File: config.mk
export PLATFORM = asap7
export DESIGN_NAME = uart_rx_edge_filter
export DESIGN_NICKNAME = d
export VERILOG_FILES = /design/src/rtl/uart_rx_edge_filter.sv
export SDC_FILE = /design/constraint.sdc
export NUM_CORES = 1
export LEC_CHECK = 0
export BUFFER_PORTS_ARGS = -buffer_cell BUFx4_ASAP7_75t_R
export CORE_AREA = 1 1 5.1 5.3
export CORNER = WC
export DETAILED_ROUTE_END_ITERATION = 10
export DIE_AREA = 0 0 6.1 6.3
export PLACE_DENSITY = 0.6
export SLEW_MARGIN = 20
export SYNTH_ARGS = -nofsm -noshare
export SYNTH_HDL_FRONTEND = slang
export SYNTH_SLANG_ARGS = --single-unit
File: constraint.sdc
# times in ps, capacitances in fF
create_clock -name clk -period 270 [get_ports clk]
set_input_delay 0 -clock clk [delete_from_list [all_inputs] [get_ports clk]]
set_output_delay 0 -clock clk [all_outputs]
set_load 2 [all_outputs]
File: src/rtl/uart_rx_edge_filter.sv
// Multi-channel UART rx line conditioner.
// Synchronises, debounces and reports filtered edges per channel.
module uart_rx_edge_filter #(
    parameter int   N_CH        = 1,
    parameter int   SYNC_STAGES = 2,
    parameter int   DEBOUNCE    = 2,
    parameter logic RESET_LEVEL = 1'b1
) (
    input  logic              clk,
    input  logic              arst_n,
    input  logic              en,
    input  logic [N_CH-1:0]   rx,
    input  logic [2*N_CH-1:0] mode,
    input  logic [N_CH-1:0]   sticky_clr,
    output logic [N_CH-1:0]   rx_filt,
    output logic [N_CH-1:0]   rx_negedge_det,
    output logic [N_CH-1:0]   rx_posedge_det,
    output logic [N_CH-1:0]   edge_det,
    output logic [N_CH-1:0]   edge_sticky
);

    localparam int CW = (DEBOUNCE > 1) ? $clog2(DEBOUNCE) : 1;
    localparam logic [CW-1:0] CNT_MAX = CW'(DEBOUNCE - 1);

    genvar i;
    generate
        for (i = 0; i < N_CH; i++) begin : g_ch
            logic          s;
            logic [CW-1:0] cnt;
            logic          filt;
            logic          flip;
            logic          edge_hit;
            logic          fall_q;
            logic          rise_q;
            logic          edge_q;
            logic          sticky_q;

            if (SYNC_STAGES > 0) begin : g_sync
                logic [SYNC_STAGES-1:0] sync_q;

                always_ff @(posedge clk or negedge arst_n) begin
                    if (!arst_n) begin
                        sync_q <= {SYNC_STAGES{RESET_LEVEL}};
                    end else begin
                        sync_q[0] <= rx[i];
                        for (int k = 1; k < SYNC_STAGES; k++) begin
                            sync_q[k] <= sync_q[k-1];
                        end
                    end
                end

                assign s = sync_q[SYNC_STAGES-1];
            end else begin : g_bypass
                assign s = rx[i];
            end

            // flip is the single point where the filtered level changes
            assign flip     = en && (s != filt) && (cnt == CNT_MAX);
            assign edge_hit = flip && (s ? mode[2*i+1] : mode[2*i]);

            always_ff @(posedge clk or negedge arst_n) begin
                if (!arst_n) begin
                    cnt      <= '0;
                    filt     <= RESET_LEVEL;
                    fall_q   <= 1'b0;
                    rise_q   <= 1'b0;
                    edge_q   <= 1'b0;
                    sticky_q <= 1'b0;
                end else begin
                    fall_q <= flip && !s;
                    rise_q <= flip && s;
                    edge_q <= edge_hit;
                    if (edge_hit) begin
                        sticky_q <= 1'b1;
                    end else if (sticky_clr[i]) begin
                        sticky_q <= 1'b0;
                    end
                    if (!en || (s == filt)) begin
                        cnt <= '0;
                    end else if (flip) begin
                        filt <= s;
                        cnt  <= '0;
                    end else begin
                        cnt <= cnt + 1'b1;
                    end
                end
            end

            assign rx_filt[i]        = filt;
            assign rx_negedge_det[i] = fall_q;
            assign rx_posedge_det[i] = rise_q;
            assign edge_det[i]       = edge_q;
            assign edge_sticky[i]    = sticky_q;
        end
    endgenerate

endmodule
# Yosys cells after proc, flatten, opt, wreduce, memory -nomap -nowiden
# Index checks and enable logic that the tools add are counted.
# Widths: inputs -> output; s select.
[classes]
n_reduce_logical = 10
addsub = 1
mux = 5
bitwise_logic = 1
eq_ne = 2
[ops]
columns = ["op", "count"]
rows = [
  ["$logic_and 1x1->1", 5],
  ["$mux 1", 5],
  ["$logic_not 1->1", 2],
  ["$reduce_and 2->1", 1],
  ["$reduce_bool 2->1", 1],
  ["$add 1x1->1 const B", 1],
  ["$eq 1x1->1", 1],
  ["$logic_or 1x1->1", 1],
  ["$ne 1x1->1", 1],
  ["$not 1->1", 1],
]
[word_totals]
wordCells = 26
output_inout_bits = 5
ff_bits = 8
inputBits = 7

# Longest topological paths before layout
# Gate-level depths: netlist of the first run.
[depth]
ltp_word = 5
mapped_depth = 4
mapped_depth_nobuf = 3

# Least setup slack after synthesis of the first run
# Ideal clock, no wire load.
[synth_timing]
path_type = "register to register"
start = "register g_ch[0].filt, in the netlist rx_filt"
end = "register g_ch[0].sticky_q, in the netlist edge_sticky"
period_less_slack_ps = 271.5
setup_time_ps = 10.9
stages_incl_launch_ff = 5
t_arrival_ps = 260.6
slack_ps = -1.5
path_buffers = 1
required_time_ps = 259.1
path_cell_list = "DFFASRHQNx1 > AND2x2 > AO22x2 > AO32x1 > BUFx3"
[synth_between]
elab_chain_cells = 5
word_cells_on_any_way = 6
cone_classes = "eq/ne (1); mux (1); reduce/logical (4)"
[synth_rtl]
columns = ["item", "line_no", "rtl"]
rows = [
  ["from (decl)", "30", "logic filt;"],
  ["from (signal assigned)", "81", "filt <= s;"],
  ["$ne 1x1->1 (*)", "58", "assign flip = en && (s != filt) && (cnt == CNT_MAX);"],
  ["$logic_and 1x1->1 (*) (2 in a row)", "58", ""],
  ["$logic_and 1x1->1 (*)", "59", "assign edge_hit = flip && (s ? mode[2*i+1] : mode[2*i]);"],
  ["$mux 1 / $reduce_bool 2->1 (equally long branches)", "-", ""],
  ["to (signal assigned)", "68", "sticky_q <= 1'b0;"],
  ["to (signal assigned)", "74", "sticky_q <= 1'b1;"],
  ["to (signal assigned)", "76", "sticky_q <= 1'b0;"],
  ["to (decl)", "36", "logic sticky_q;"],
]
# Mark *: on every way between the ends. The rest lies on a longest branch, timed or not.
# A chain may end at the register's enable or synchronous reset.

# Worst setup path in the final report of the first run
# Same ends and word-level chain as after synthesis.

==> reports/qor.yml, run 1 <==
cts_resized: 0
overflow: 0
synth.top_cells.by_area: "DFFASRHQNx1, INVx1, AND2x2, AND3x1, XOR2x2"
path_cells: "AND2x2, AO22x2, AO32x1"
arrival_ps: 297
cpLargestDelayFamily: "flip-flops"
vias: 344
drv_slew: 0
slowest_stage: "DFFASRHQNx1"
ant_nets: 0
clkTransAtPathRegs_ps: 23
syn_to_final_growth_pct: 60.8
relSlewSlack: 0.781
cts_buffers: 3
worstMarginPinSlew_ps: 70.1
seq_area_frac_synth: 0.627
placed_area_um2: 7.06
nNetsFinal: 68
clock_path_buffers: 2
gp_congestion: 0.458
hp-start: "sticky_clr"
die_width_um: 6.10
grt_max_degree: 9
wl_um: 79
p_leak_nw: 76.9
power.density_mw_per_mm2: 9400
wl_per_cell_um: 0.888
reg2reg_from: "rx_filt"
clkSinkCount: 8
hpwl_um: 63.6
synth.avg_cell_area_um2: 0.151
max-cap-violations: 0
n_antenna_cell: 0
synth_top_cell_area_share: 0.627
numPortBuffers: 11
synthesis.area_um2: 4.84
grt_usage: 0.0315
via_per_inst: 3.87
grt_pass1_wl_um: 144
synth-seq-cells: 8
yosysMostFrequentCell: "INVx1"
skew_ps: 2.03
synth_cell_types: 12
finalHoldViolCount: 0
synthCells: 32
async_flop_share: 1.00
stdcell_area_um2: 7.79
root_buffer: "BUFx2"
drt_first_pass_iters: 2
tns_ps: 0
critPathMaxFanout: 4
yosys.area.top_type: "DFFASRHQNx1"
start_util: 0.295
first_iter_violations: 7
h-tree-depth: 1
critPathCaptureType: "flip-flop"
cts_tree: "built"
regArea_um2: 3.03
io_pins: 12
startpoint_type: "flip-flop"
fmax_mhz: 3980
status: "completed"
crit_path_max_incr_delay_ps: 114
rsz0062_at_grt: "no"
layout-drive-gt1-share: 0.492
required_ps: 316
synth_flop_cell: "DFFASRHQNx1"
fill_cells: 86
crit_type: "reg2reg"
drc_errors: 0
final.period_utilization: 0.930
synth_top_cells_by_count: "INVx1, DFFASRHQNx1, AND2x2"
grt_pass1_vias: 394
coreArea_um2: 16.4
worst-path-buf-inv: 0
die_y_um: 6.30
cp-startpoint: "rx_filt"
multi_input_area_um2: 1.22
rows: 15
ir_worst_vdd_uv: 1910
clk_latency_ps: 53
finalSetupViolCount: 0
synth_warnings: 1
min_period_ps: 251
hold_class: "in2reg"
dieArea_um2: 38.4
==> path summary, 6_finish.rpt <==
kind / to / slack (ps) / depth (start not counted)
worst max-delay path: edge_sticky / 19 / 3
worst min-delay path: edge_sticky / 9 / 4
worst max register to register: edge_sticky / 19 / 3
worst min register to register: g_ch[0].g_sync.sync_q[1] / 70 / 1
max in group asynchronous: rx_filt / 204 / 4
min in group asynchronous: rx_negedge_det / 20 / 4
==> cells in the final DEF, fill, tap and decap left out <==
| master | n |
|---|---|
| DFFASRHQNx1 | 8 |
| TIEHIx1 | 8 |
| AND2x2 | 4 |
| INVx1 | 9 |
| INVx2 | 1 |
| OA21x2 | 1 |
| OR3x1 | 1 |
| BUFx4 | 11 |
| AO22x2 | 1 |
| AND3x1 | 3 |
| AO32x1 | 1 |
| BUFx2 | 10 |
| XOR2x2 | 1 |
==> cells by family after synthesis <==
logic type,share of synthesized area
xor gates and xnor gates,0.0331
buffers and inverters,0.111
other,0.00904
and+or+nand+nor,0.145
AOI/OAI and AO/OA,0.0753
DFF,0.627
==> power breakdown <==
part / switching [mW] / leakage, nW / total [mW] / internal, mW
Clock: 0.00841 / 2.83 / 0.0172 / 0.00880
Sequential: 0.00379 / 17.1 / 0.0303 / 0.0264
Combinational: 0.0102 / 57.0 / 0.0257 / 0.0154
==> stage by stage <==
step | instances | util | hold WS, ps | power [mW] | setup slack, ps
after floorplan | 39 | - | -42.8 | 0.0467 | 2.63
after global placement | 79 | 0.430 | 4.42 | 0.0553 | 21.9
after detailed placement | 79 | 0.430 | 4.90 | 0.0553 | 20.5
after CTS | 89 | 0.475 | 7.83 | 0.0740 | 19.0
after global routing | 89 | 0.475 | 7.78 | 0.0761 | 14.3
final | 89 | 0.475 | 8.72 | 0.0732 | 19.0
==> what timing repair did <==
item | 4_1_cts | 5_1_grt
setup buffers | 0 | 0
hold endpoints to repair | 11 | 0
hold buffers | 7 | 0
==> routing by layer <==
| metal | GRT usage | vias to the layer above | wire [µm] |
|---|---|---|---|
| M7 | 0 | - | 0 |
| M6 | 0 | 0 | 0 |
| M5 | 0.0120 | 0 | 3 |
| M4 | 0.0356 | 8 | 11 |
| M3 | 0.0627 | 21 | 41 |
| M2 | 0.0458 | 175 | 22 |
| M1 | - | 140 | - |
==> sequential cells by signal, indices dropped and copies added, names as in the netlist <==
register	count
edge_det	1
edge_sticky	1
g_ch.cnt	1
g_ch.g_sync.sync_q	2
rx_filt	1
rx_negedge_det	1
rx_posedge_det	1
==> cell type report <==
type,count,area share
Sequential cell,8,0.390
Tap cell,30,0.112
Multi-Input combinational cell,12,0.157
Clock buffer,3,0.0281
Inverter,10,0.0581
Timing Repair Buffer,18,0.210
Tie cell,8,0.0449
==> tightest hold or removal path, cell delays in order <==
cell and delay (ps):
BUFx2 19, BUFx4 30, INVx1 9, AO32x1 28
(Power assumes the default switching activity.)
==> run 2, diff against run 1 <==
--- a/config.mk
+++ b/config.mk
@@ -10,7 +10,7 @@
 export CORNER = WC
 export DETAILED_ROUTE_END_ITERATION = 10
 export DIE_AREA = 0 0 6.1 6.3
-export PLACE_DENSITY = 0.6
+export PLACE_DENSITY = 0.58
 export SLEW_MARGIN = 20
 export SYNTH_ARGS = -nofsm -noshare
 export SYNTH_HDL_FRONTEND = slang
==> constraint.sdc (replaced) <==
# times in ps, capacitances in fF
create_clock -name clk -period 255 [get_ports clk]
set_input_delay 0 -clock clk [delete_from_list [all_inputs] [get_ports clk]]
set_output_delay 0 -clock clk [all_outputs]
set_load 2 [all_outputs]
==> reports/qor.yml, run 2 (synthesis gave the netlist of run 1 again) <==
status: "complete, but fails checks"
failed_checks: "setup timing"
finalSetupViolCount: 1  # +1
path_cells: "INVx2, BUFx3, AO22x2, AO32x1"
numPortBuffers: 11  # unchanged
skew_ps: 2.85  # +0.828 ps
layout_common_cells: "BUFx2, BUFx4, INVx1"
drt_first_pass_iters: 2  # unchanged
rsz0062_at_grt: "yes"
critPathMaxFanout: 4  # unchanged
wl_m2_um: 19  # -14%
final_common_cell: "BUFx2"
clock_path_buffers: 2  # unchanged
drv_slew: 0  # unchanged
start_util: 0.295  # unchanged
cts_buffers: 3  # unchanged
grt_util_m3: 0.0602  # -0.00244
combPwrFrac: 0.419  # +0.068
ant_nets: 0  # unchanged
overflow: 0  # unchanged
pwr-share-clk: 0.213  # -0.022
dieArea_um2: 38.4  # unchanged
gp_congestion: 0.457  # -0.22%
required_ps: 283  # -34 ps
critPathCaptureType: "flip-flop"
startpoint_type: "flip-flop"
grt_max_degree: 9  # unchanged
top_register: "g_ch.g_sync.sync_q"
drc_errors: 0  # unchanged
placed_cells: 80  # +1.3%
ir_worst_vdd_uv: 1970  # +3.3%
die_width_um: 6.10  # unchanged
p_switching_uw: 25.9  # +16%
grtUsagem4: 0.0172  # -0.0183
n_antenna_cell: 0  # unchanged
syn_to_final_growth_pct: 66.9
via_per_inst: 3.92  # +1.5%
nNetsFinal: 71  # +4.4%
largest_reg_flops: 2  # unchanged
h-tree-depth: 1  # unchanged
power.density_mw_per_mm2: 10700  # +14%
crit_type: "reg2reg"
dr_wl_m4_um: 9  # -18%
grt_usage: 0.0313  # -0.000205
swShare: 0.300  # -0.00669
clk_latency_ps: 54  # about the same
reg2reg_from: "rx_filt"
clkSinkCount: 8  # unchanged
die_y_um: 6.30  # unchanged
wl_um: 76  # -3.8%
finalHoldViolCount: 0  # unchanged
grt_pass1_vias: 393  # -0.25%
fmax_mhz: 3880  # -2.5%
worst-path-buf-inv: 2  # +2
root_buffer: "BUFx2"
cpLargestDelayFamily: "flip-flops"
relSlewSlack: 0.790  # +0.00919
fin_ws_ps: -2.60  # -21.6 ps
rows: 15  # unchanged
internal_power_uw: 60.5  # +19%
grt_pass1_wl_um: 140  # -2.8%
max-cap-violations: 0  # unchanged
min_period_ps: 258  # +6.55 ps
final.period_utilization: 1.01  # +0.0804
first_iter_violations: 1  # -6
whs_ps: 8.58  # -0.136 ps
layout-drive-gt1-share: 0.516  # +0.0246
io_pins: 12  # unchanged
top_usage_layer: "M3"
final_cells: 92  # +3.4%
hold_class: "in2reg"
hpwl_um: 66  # +3.8%
coreArea_um2: 16.4  # unchanged
arrival_ps: 285  # -12 ps
clkTransAtPathRegs_ps: 23  # about the same
worstMarginPinSlew_ps: 67.1  # -2.94 ps
seq_power_share: 0.368  # -0.046
vias: 361  # +4.9%
p_leak_nw: 82.0  # +6.5%
crit_path_max_incr_delay_ps: 113  # about the same
cts_tree: "built"
m3_length_um: 38  # -7.3%
cp-startpoint: "rx_filt"
slowest_stage: "DFFASRHQNx1"
hp-start: "sticky_clr"
wl_per_cell_um: 0.826  # -6.9%
grt_use_m2: 0.0478  # +0.00198
==> run 2: cell count changes in the layout (fill, tap and decap cells not counted), sizes merged <==
cell	previous run	this run
BUF	21	24
==> run 2: worst register-to-register path: cells and delay by family (launching register included) <==
kind	cells	stage delay, ps
compound gates	2	67
buf+inv	2	51
flops	1	113
==> run 2: power by group through the flow <==
stage | clock, mW | sequential [mW] | combinational (mW)
floorplan | 0 | 0.0320 | 0.0174
global placement | 0 | 0.0324 | 0.0279
detailed placement | 0 | 0.0326 | 0.0280
CTS | 0.0190 | 0.0320 | 0.0333
global route | 0.0200 | 0.0322 | 0.0381
finish | 0.0184 | 0.0318 | 0.0362
==> run 2: final cells by class <==
cell class | instances | area (µm²)
inverter | 10 | 0.452
tie | 8 | 0.350
tap | 30 | 0.875
fill | 87 | 8.33
timing repair buffer | 21 | 1.92
sequential | 8 | 3.03
multi-input combinational | 12 | 1.22
clock buffer | 3 | 0.219
==> run 2: final timing paths <==
kind	to	slack (ps)	cells past startpoint
worst max-delay path	edge_sticky	-3	4
worst min-delay path	edge_sticky	9	4
worst max register to register	edge_sticky	-3	4
worst min register to register	g_ch[0].g_sync.sync_q[1]	69	1
max in group asynchronous	g_ch[0].g_sync.sync_q[1]	192	4
min in group asynchronous	edge_sticky	19	4
==> run 2: through the flow <==
| stage | total power, mW | setup slack [ps] | utilization | cell area (µm²) | TNS (ps) |
|---|---|---|---|---|---|
| 2_1_floorplan | 0.0495 | -12.4 | - | 5.15 | -12.4 |
| 3_3_place_gp | 0.0604 | 7.05 | 0.435 | 7.13 | 0 |
| 3_5_place_dp | 0.0606 | 5.63 | 0.435 | 7.13 | 0 |
| 4_1_cts | 0.0843 | -4.40 | 0.486 | 7.98 | -4.40 |
| 5_1_grt | 0.0903 | -11.1 | 0.492 | 8.08 | -15.8 |
| 6_report | 0.0865 | -2.60 | 0.492 | 8.08 | -2.60 |
==> run 2: routing by layer <==
layer	up-vias	part of all wire
M5	0	0.11
M1	146	-
M4	12	0.12
M3	30	0.50
M6	0	0
M2	173	0.25
M7	-	0
==> run 2: repair_timing <==
item,CTS,global route
hold buffers,7,0
setup endpoints to repair,1,3
setup buffers,1,1
endpoints found under the hold margin,11,0
gates resized for setup,2,1
==> run 3, diff against run 2 <==
--- a/config.mk
+++ b/config.mk
@@ -10,6 +10,7 @@
 export CORNER = WC
 export DETAILED_ROUTE_END_ITERATION = 10
 export DIE_AREA = 0 0 6.1 6.3
+export MAX_ROUTING_LAYER = M5
 export PLACE_DENSITY = 0.58
 export SLEW_MARGIN = 20
 export SYNTH_ARGS = -nofsm -noshare
==> reports/qor.yml, run 3 (synthesis gave the netlist of run 1 again) <==
status: "complete, but fails checks"
failed_checks: "setup timing"
layout-drive-gt1-share: 0.516  # unchanged
r2r_slack_ps: -3  # about the same
hp-start: "sticky_clr"
startpoint_type: "flip-flop"
cpLargestDelayFamily: "flip-flops"
rsz0062_at_grt: "yes"
ant_nets: 0  # unchanged
worstMarginPinSlew_ps: 67.1  # -0.000916 ps
drc_errors: 0  # unchanged
final_common_cell: "BUFx2"
hold_end: "edge_sticky"
placed_area_um2: 7.13  # unchanged
root_buffer: "BUFx2"
p_switching_uw: 25.9  # about the same
routed.top_layer: "M5"
combPwrFrac: 0.419  # about the same
worstHoldPathCells: 4  # unchanged
grt_pass1_vias: 384  # -2.3%
crit_type: "reg2reg"
pwr-share-clk: 0.213  # about the same
internal_power_uw: 60.5  # about the same
clock_path_buffers: 2  # unchanged
rows: 15  # unchanged
slowest_stage: "DFFASRHQNx1"
via_per_inst: 3.90  # -0.55%
final.period_utilization: 1.01  # about the same
required_ps: 282  # about the same
gp_congestion: 0.482  # +5.5%
drt_first_pass_iters: 2  # unchanged
reg2regPathDepth: 4  # unchanged
first_iter_violations: 1  # unchanged
die_y_um: 6.30  # unchanged
vias: 359  # -0.55%
wl_m2_um: 19  # unchanged
finalHoldViolCount: 0  # unchanged
n_antenna_cell: 0  # unchanged
drv_slew: 0  # unchanged
min_period_ps: 258  # +0.0327 ps
cts_buffers: 3  # unchanged
skew_ps: 2.81  # -0.0434 ps
dieArea_um2: 38.4  # unchanged
stdcell_area_um2: 8.08  # unchanged
io_pins: 12  # unchanged
r2r-end: "edge_sticky"
max-cap-violations: 0  # unchanged
overflow: 0  # unchanged
top_register: "g_ch.g_sync.sync_q"
power.density_mw_per_mm2: 10700  # about the same
reg2reg_from: "rx_filt"
fmax_mhz: 3880  # about the same
pre_cts_slack_ps: 5.62  # -0.0146 ps
start_util: 0.295  # unchanged
die_width_um: 6.10  # unchanged
dr_wl_m4_um: 9  # unchanged
p_leak_nw: 82.0  # unchanged
clkSinkCount: 8  # unchanged
critPathMaxFanout: 4  # unchanged
crit_path_max_incr_delay_ps: 113  # about the same
nNetsFinal: 71  # unchanged
finalSetupViolCount: 1  # unchanged
swShare: 0.300  # about the same
m3_length_um: 41  # +7.9%
coreArea_um2: 16.4  # unchanged
path_cells: "INVx2, BUFx3, AO22x2, AO32x1"
worst-path-buf-inv: 2  # unchanged
ir_worst_vdd_uv: 1970  # about the same
clkTransAtPathRegs_ps: 23  # about the same
hpwl_um: 66  # unchanged
arrival_ps: 285  # about the same
seq_power_share: 0.368  # about the same
clk_latency_ps: 54  # about the same
p_total_uw: 86.5  # about the same
grt_usage: 0.0407  # +0.00943
wl_um: 76  # unchanged
whs_ps: 8.69  # +0.109 ps
syn_to_final_growth_pct: 66.9  # unchanged
grt_max_degree: 9  # unchanged
numPortBuffers: 11  # unchanged
relSlewSlack: 0.790  # about the same
cts_tree: "built"
grt_pass1_wl_um: 143  # +2.1%
hold_class: "in2reg"
fin_ws_ps: -2.63  # -0.0327 ps
wl_per_cell_um: 0.826  # unchanged
h-tree-depth: 1  # unchanged
largest_reg_flops: 2  # unchanged
critPathCaptureType: "flip-flop"
layout_common_cells: "BUFx2, BUFx4, INVx1"
## run 3: cell counts in the layout (fill, tap and decap cells not counted)
Identical to the previous run, type by type.
## run 3: through the flow
step,utilization,setup TNS [ps],instances
2_1_floorplan,-,-12.4,39
6_report,0.492,-2.63,92
3_5_place_dp,0.435,0,80
5_1_grt,0.492,-15.8,92
3_3_place_gp,0.435,0,80
4_1_cts,0.486,-4.42,91
## run 3: metal layers
| layer | vias to the layer above | GRT usage |
|---|---|---|
| M1 | 146 | - |
| M2 | 173 | 0.0478 |
| M3 | 28 | 0.0635 |
| M4 | 12 | 0.0172 |
| M5 | 0 | 0.0250 |
| M6 | 0 | - |
| M7 | - | - |
## run 3: power by group through the flow
stage          clock network, mW  logic [mW]  registers, mW
6_report                  0.0184      0.0362         0.0318
5_1_grt                   0.0200      0.0381         0.0322
4_1_cts                   0.0190      0.0333         0.0320
3_5_place_dp                   0      0.0280         0.0326
3_3_place_gp                   0      0.0279         0.0324
2_1_floorplan                  0      0.0174         0.0320
## run 3: worst reg2reg max path, stage by stage, from the launching register on
cell,delay [ps]
DFFASRHQNx1,113
INVx2,23
BUFx3,29
AO22x2,32
AO32x1,35
## run 3: final cells by class
| type | count | area, µm² |
|---|---|---|
| Fill cell | 87 | 8.33 |
| Sequential cell | 8 | 3.03 |
| Timing Repair Buffer | 21 | 1.92 |
| Multi-Input combinational cell | 12 | 1.22 |
| Tap cell | 30 | 0.875 |
| Inverter | 10 | 0.452 |
| Tie cell | 8 | 0.350 |
| Clock buffer | 3 | 0.219 |
## run 3: repair_timing
action | in CTS | in global routing
setup buffers | 1 | 1
hold endpoints to repair | 11 | 0
endpoints found under the setup margin | 1 | 3
gates cloned | 0 | 0
hold buffers | 7 | 0
gates resized for setup | 2 | 1
pin swaps | 0 | 0
## run 3: worst max path at each step
stage | cells past startpoint | startpoint | slack, ps | endpoint
6_report | 4 | rx_filt | -3 | edge_sticky
5_1_grt | 4 | rx_filt | -11 | edge_sticky
4_1_cts | 4 | rx_filt | -4 | edge_sticky
3_5_place_dp | 3 | rx_filt | 6 | edge_sticky
3_3_place_gp | 3 | rx_filt | 7 | edge_sticky
2_1_floorplan | 4 | rx_filt | -12 | edge_sticky
